===== src/rtl/keypad_pkg.sv =====
// keypad_pkg: shared types and constants
// for the 4x4 matrix keypad scanner.
package keypad_pkg;

  typedef enum logic [1:0] {
    SCAN,
    DEBOUNCE,
    HELD,
    RELEASE
  } kp_state_e;

  localparam logic [3:0] KEYMAP [4][4] = '{
    '{4'h1, 4'h2, 4'h3, 4'hA},
    '{4'h4, 4'h5, 4'h6, 4'hB},
    '{4'h7, 4'h8, 4'h9, 4'hC},
    '{4'hE, 4'h0, 4'hF, 4'hD}
  };

  function automatic logic [1:0] row_idx(
    input logic [3:0] pat
  );
    logic [1:0] r;
    r = 2'd0;
    unique case (1'b1)
      !pat[0]: r = 2'd0;
      !pat[1]: r = 2'd1;
      !pat[2]: r = 2'd2;
      !pat[3]: r = 2'd3;
      default: r = 2'd0;
    endcase
    return r;
  endfunction

endpackage


===== src/rtl/keypad_scanner_sync_2ff.sv =====
// sync_2ff: two-flop synchronizer with a
// reset value supplied as an input.
module sync_2ff #(
  parameter int W = 4
) (
  input  logic         clk,
  input  logic         rst_n,
  input  logic [W-1:0] rst_val,
  input  logic [W-1:0] d,
  output logic [W-1:0] q
);

  logic [W-1:0] s1_q;
  logic [W-1:0] s2_q;

  // two-stage capture of the asynchronous input
  always_ff @(posedge clk or negedge rst_n) begin
    if (!rst_n) begin
      s1_q <= rst_val;
      s2_q <= rst_val;
    end else begin
      s1_q <= d;
      s2_q <= s1_q;
    end
  end

  assign q = s2_q;

endmodule


===== src/rtl/keypad_scanner.sv =====
// keypad_scanner: column scan, debounce and
// one-key lockout for a 4x4 matrix keypad.
module keypad_scanner
  import keypad_pkg::*;
#(
  parameter int SCAN_DIV        = 24000,
  parameter int DEBOUNCE_CYCLES = 480000
) (
  input  logic       clk,
  input  logic       reset_n,
  input  logic [3:0] rows,
  output logic [3:0] cols,
  output logic [3:0] key,
  output logic       key_valid,
  output logic       key_held
);

  localparam int MAXP =
    (SCAN_DIV > DEBOUNCE_CYCLES) ?
    SCAN_DIV : DEBOUNCE_CYCLES;
  localparam int CW = $clog2(MAXP);
  localparam logic [CW-1:0] DWELL_LAST =
    CW'(SCAN_DIV - 1);
  localparam logic [CW-1:0] DEB_LAST =
    CW'(DEBOUNCE_CYCLES - 1);

  logic [3:0]    rs;
  kp_state_e     state_q, state_d;
  logic [1:0]    ci_q, ci_d;
  logic [CW-1:0] dwell_q, dwell_d;
  logic [CW-1:0] cnt_q, cnt_d;
  logic [3:0]    pat_q, pat_d;
  logic [3:0]    key_q, key_d;
  logic          valid_q, valid_d;
  logic          held_q, held_d;

  sync_2ff #(.W(4)) u_sync (
    .clk     (clk),
    .rst_n   (reset_n),
    .rst_val (4'b1111),
    .d       (rows),
    .q       (rs)
  );

  // state register and registered outputs
  always_ff @(posedge clk or negedge reset_n) begin
    if (!reset_n) begin
      state_q <= SCAN;
      ci_q    <= 2'd0;
      dwell_q <= '0;
      cnt_q   <= '0;
      pat_q   <= 4'b1111;
      key_q   <= 4'h0;
      valid_q <= 1'b0;
      held_q  <= 1'b0;
    end else begin
      state_q <= state_d;
      ci_q    <= ci_d;
      dwell_q <= dwell_d;
      cnt_q   <= cnt_d;
      pat_q   <= pat_d;
      key_q   <= key_d;
      valid_q <= valid_d;
      held_q  <= held_d;
    end
  end

  // next-state, counters and key decode
  always_comb begin
    state_d = state_q;
    ci_d    = ci_q;
    dwell_d = dwell_q;
    cnt_d   = cnt_q;
    pat_d   = pat_q;
    key_d   = key_q;
    valid_d = 1'b0;
    held_d  = held_q;
    unique case (state_q)
      SCAN: begin
        if (dwell_q == DWELL_LAST) begin
          dwell_d = '0;
          if ($onehot(~rs)) begin
            pat_d   = rs;
            cnt_d   = '0;
            state_d = DEBOUNCE;
          end else begin
            ci_d = ci_q + 2'd1;
          end
        end else begin
          dwell_d = dwell_q + 1'b1;
        end
      end
      DEBOUNCE: begin
        if (rs == pat_q) begin
          if (cnt_q == DEB_LAST) begin
            state_d = HELD;
            key_d   =
              KEYMAP[row_idx(pat_q)][ci_q];
            valid_d = 1'b1;
            held_d  = 1'b1;
          end else begin
            cnt_d = cnt_q + 1'b1;
          end
        end else begin
          state_d = SCAN;
          ci_d    = ci_q + 2'd1;
          dwell_d = '0;
        end
      end
      HELD: begin
        if (rs == 4'b1111) begin
          cnt_d   = '0;
          state_d = RELEASE;
        end
      end
      RELEASE: begin
        if (rs != 4'b1111) begin
          state_d = HELD;
        end else if (cnt_q == DEB_LAST) begin
          held_d  = 1'b0;
          ci_d    = ci_q + 2'd1;
          dwell_d = '0;
          state_d = SCAN;
        end else begin
          cnt_d = cnt_q + 1'b1;
        end
      end
      default: state_d = SCAN;
    endcase
  end

  assign cols      = ~(4'b0001 << ci_q);
  assign key       = key_q;
  assign key_valid = valid_q;
  assign key_held  = held_q;

endmodule


===== config.mk =====
export PLATFORM = asap7
export DESIGN_NAME = keypad_scanner
export DESIGN_NICKNAME = d
export VERILOG_FILES = /design/src/rtl/keypad_pkg.sv /design/src/rtl/keypad_scanner_sync_2ff.sv /design/src/rtl/keypad_scanner.sv
export SDC_FILE = /design/constraint.sdc
export NUM_CORES = 1
export LEC_CHECK = 0
export BUFFER_PORTS_ARGS = -buffer_cell BUFx2_ASAP7_75t_R
export CAP_MARGIN = 20
export CORE_UTILIZATION = 50
export CORNER = TC
export CTS_BUF_LIST = BUFx8_ASAP7_75t_R BUFx16f_ASAP7_75t_R
export DETAILED_ROUTE_END_ITERATION = 10
export PLACE_DENSITY = 0.73
export SYNTH_ARGS = -nofsm -noshare
export SYNTH_HDL_FRONTEND = slang
export SYNTH_SLANG_ARGS = --single-unit

===== constraint.sdc =====
# times in ps, capacitances in fF
create_clock -name clk -period 780 [get_ports clk]
set_input_delay 156 -clock clk [delete_from_list [all_inputs] [get_ports clk]]
set_output_delay 156 -clock clk [all_outputs]
set_load 1 [all_outputs]

==> results summary <==
The run finished with clean final reports. The critical path required time came out at 814 ps. The site row count came out at 38. The area added between synthesis and finish came out at 10.7%. The cell count after placement came out at 542. The hold slack is 44.7 ps. The ratio of cells with drive above 1 in the final layout came out at 25.2%. The cell-internal power is 0.000105 W. The final hold violation count came out at 0.

The worst setup path is captured at a register. The worst clock skew on the final layout is 2.81 ps. The clock passes through at most 2 buffers. The average instance area after synthesis is 0.135 um2. The routed length on M3 came out at 440 um. The clock latency at the later pin of the worst-skew pair is 52 ps. The remaining antenna violation count is 0. The M4 wirelength from detailed routing came out at 78 um. For this run, the top clock speed supported by timing is 2260 MHz.

In this run the clock root is driven by a BUFx8_ASAP7_75t_R. The setup slack after layout is 338 ps. After detailed routing, the number of remaining DRC violations is 0. The wire-length estimate of the detail-placed layout is 680 um. The critical path goes through OR4x1 -> OR3x1 -> OR4x1 -> NAND3x1 -> OA31x2 -> AO21x1. CTS built an H-tree with a depth of 3.

The critical path in this run is classified as reg2reg. The total count of max-transition violations in the final report is 0. The total number of nets in the final design came out at 483. For this run, asynchronously set or reset flops after synthesis account for 100%.

The wire length of the first global-routing pass is 1.59 mm. Detailed routing inserted a total of 3791 vias. The nature of the critical path startpoint is a register. The count of inserted antenna diode cells is 0. The die is 12.6 um wide. The wire length on M2 came out at 409 um. Routability-driven placement finished with a final weighted congestion of 0.560.

The number of max-cap violations is 0. The synthesized netlist occupies a cell area of 56.1 um2. The post-synthesis instance total came out at 416. The maximum number of pins on one net before global-route repair came out at 46. The relative max-transition margin is 34.4%.

The post-layout instance count excluding filler cells is 556. Among the stages of the critical path, the cell type that occurs most often is OR4x1_ASAP7_75t_R. The total iterations of the first detailed-routing run is 4. TritonCTS built the clock tree. Global routing consumed, over all layers together, 7.51% of the routing resources. The tightest min-delay check is of the reg2reg type.

Setup repair after global routing left no endpoint under its margin. At the pin with the least slew margin, the transition time is 210 ps. Subtracting the final worst setup slack from the clock period gives 442 ps. The total clock sinks came out at 60. The starting utilization of the core area is 51.9%. The via count of the first global-routing pass is 3373. The count of buffers inserted at the top-level ports came out at 15. Post-CTS timing repair inserted 0 buffers for setup. The count of fill cells added during filler insertion is 578. Global routing finished with a remaining overflow of 0. On the worst path, the slowest cell contributes a delay of 90 ps. Of all nets on the critical path, the largest fanout is 21. The post-detailed-route via-to-cell ratio came out at 6.82. The floorplan step set the die height to 12.6 um.

The share of the clock period used by the worst path after layout came out at 56.7%. The number of clock buffers inserted by TritonCTS is 9. The register bit total from synthesis is 60.

The detailed-route wire length per cell came out at 1.70 um. The number of buffers inserted for hold repair after clock tree synthesis is 0. The number of instances resized during post-cts repair came out at 0.

The die covers 159 um2. The most instantiated flip-flop cell in the synthesis netlist is DFFASRHQNx1_ASAP7_75t_R. The power density relative to cell area is 2300 nW/um2. The switching share of total power came out at 26.7%. For this design the top-level I/O count stands at 16. In the layout the commonest cells are 60 x DFFASRHQNx1_ASAP7_75t_R, 60 x TIEHIx1_ASAP7_75t_R, 51 x INVx1_ASAP7_75t_R, 41 x AO21x1_ASAP7_75t_R, 26 x AND2x2_ASAP7_75t_R. Summed over all cells, the static leakage comes to 49.5 nW. The arrival time of the worst setup path came out at 476 ps. The area inside the core boundary came out at 108 um2. The portion of total power attributed to sequential cells is 38.6%. The final setup violation count is 0. The number of distinct library cells after synthesis is 35. The clock transition time at the flip-flop clock pins of the worst setup and hold paths is 14 ps. The violation count after the first detailed-routing iteration is 101. The proportion of synthesized chip area in sequential cells came out at 40.6%.

The placement-stage worst setup slack is 342 ps. The final wirelength is 944 um. The proportion of power drawn by the clock network is 56.5%. The slowest stage of the critical path belongs to the cell NAND3x1_ASAP7_75t_R. The worst-case IR drop observed on VDD is 0.00133 V. In this run, the combinational gates consume 4.8% of the power.

The analysis attributes to net switching a power of 0.0000382 W. The final sum of negative setup slack is 0 ps. The count of yosys warnings during synthesis came out at 1.
-- final timing paths --
kind,startpoint,end,slack (ps),cells after the start
worst max register to register,cnt_q[0],cnt_q[9],338,6
max in group asynchronous,reset_n,pat_q[1],518,2
worst min-delay path,u_sync.s1_q[3],u_sync.q[3],45,1
min in group asynchronous,reset_n,dwell_q[7],111,1
worst min register to register,u_sync.s1_q[3],u_sync.q[3],45,1
worst max-delay path,cnt_q[0],cnt_q[9],338,6
-- per-layer routing --
layer	global-route usage, %	part of all wire, %	vias up
M7	0	0	-
M6	0	0	0
M5	2.04	1.6	2
M4	2.12	8.3	19
M3	13.2	47	163
M2	19.8	43	2121
M1	-	-	1486
-- power groups by stage --
stage / combinational, W / sequential, W / clock, W
after global routing: 0.00000744 / 0.0000553 / 0.0000851
after CTS: 0.00000685 / 0.0000552 / 0.0000819
final: 0.00000691 / 0.0000552 / 0.0000808
after detailed placement: 0.00000684 / 0.0000564 / 0
after global placement: 0.00000677 / 0.0000564 / 0
after floorplan: 0.00000532 / 0.0000556 / 0
-- cells in the mapped netlist, drive strengths merged (9+ instances only) --
master,n,area [um2]
AND2,28,2.57
AND3,17,1.52
AO21,43,3.79
AOI21,9,1.05
BUF,25,2.08
DFFASRHQN,60,22.7
INV,50,2.19
NAND2,15,1.31
NOR2,20,1.75
OA21,21,2.14
OAI21,20,2.33
OR2,10,0.875
OR3,23,2.01
OR4,23,2.41
XNOR2,15,2.41
-- logic make-up (layout without fill, tap and decap cells) --
family / Yosys count / in the layout / share of synthesized area [%]
flops: 60 / 60 / 40.6
simple gates: 155 / 155 / 26.3
compound gates: 105 / 105 / 19.7
buf+inv: 75 / 80 / 7.62
xor+xnor: 20 / 20 / 5.72
other cells: 1 / 60 / 0.0780
-- final cells by class --
class	count	area, um2	area share, %
Sequential cell	60	22.7	36.6
Tie cell	60	2.62	4.23
Inverter	50	2.19	3.52
Multi-Input combinational cell	280	29.0	46.7
Tap cell	76	2.22	3.57
Timing Repair Buffer	16	1.18	1.90
Clock buffer	11	1.92	3.10
Clock inverter	3	0.175	0.282
-- worst max-delay path, delay by kind of cell, from the launching register on --
family,cells,cell delay [ps]
AOI/OAI and AO/OA,2,74
DFF,1,88
and+or+nand+nor,4,257
-- flip-flops by register name, summed over array words and instances (netlist names) --
register     cells
key_held         1
ci_q             2
dwell_q         19
u_sync.q         4
state_q          2
u_sync.s1_q      4
pat_q            4
key_valid        1
cnt_q           19
key              4
-- stage by stage --
step / instance area, um2 / total power [W] / util (%)
2_1_floorplan: 58.7 / 0.0000609 / -
5_1_grt: 62.1 / 0.000148 / 57.4
6_report: 62.1 / 0.000143 / 57.4
3_3_place_gp: 60.0 / 0.0000632 / 55.5
3_5_place_dp: 60.0 / 0.0000633 / 55.5
4_1_cts: 62.1 / 0.000144 / 57.4
No activity file was read; power rests on OpenSTA's default activity.
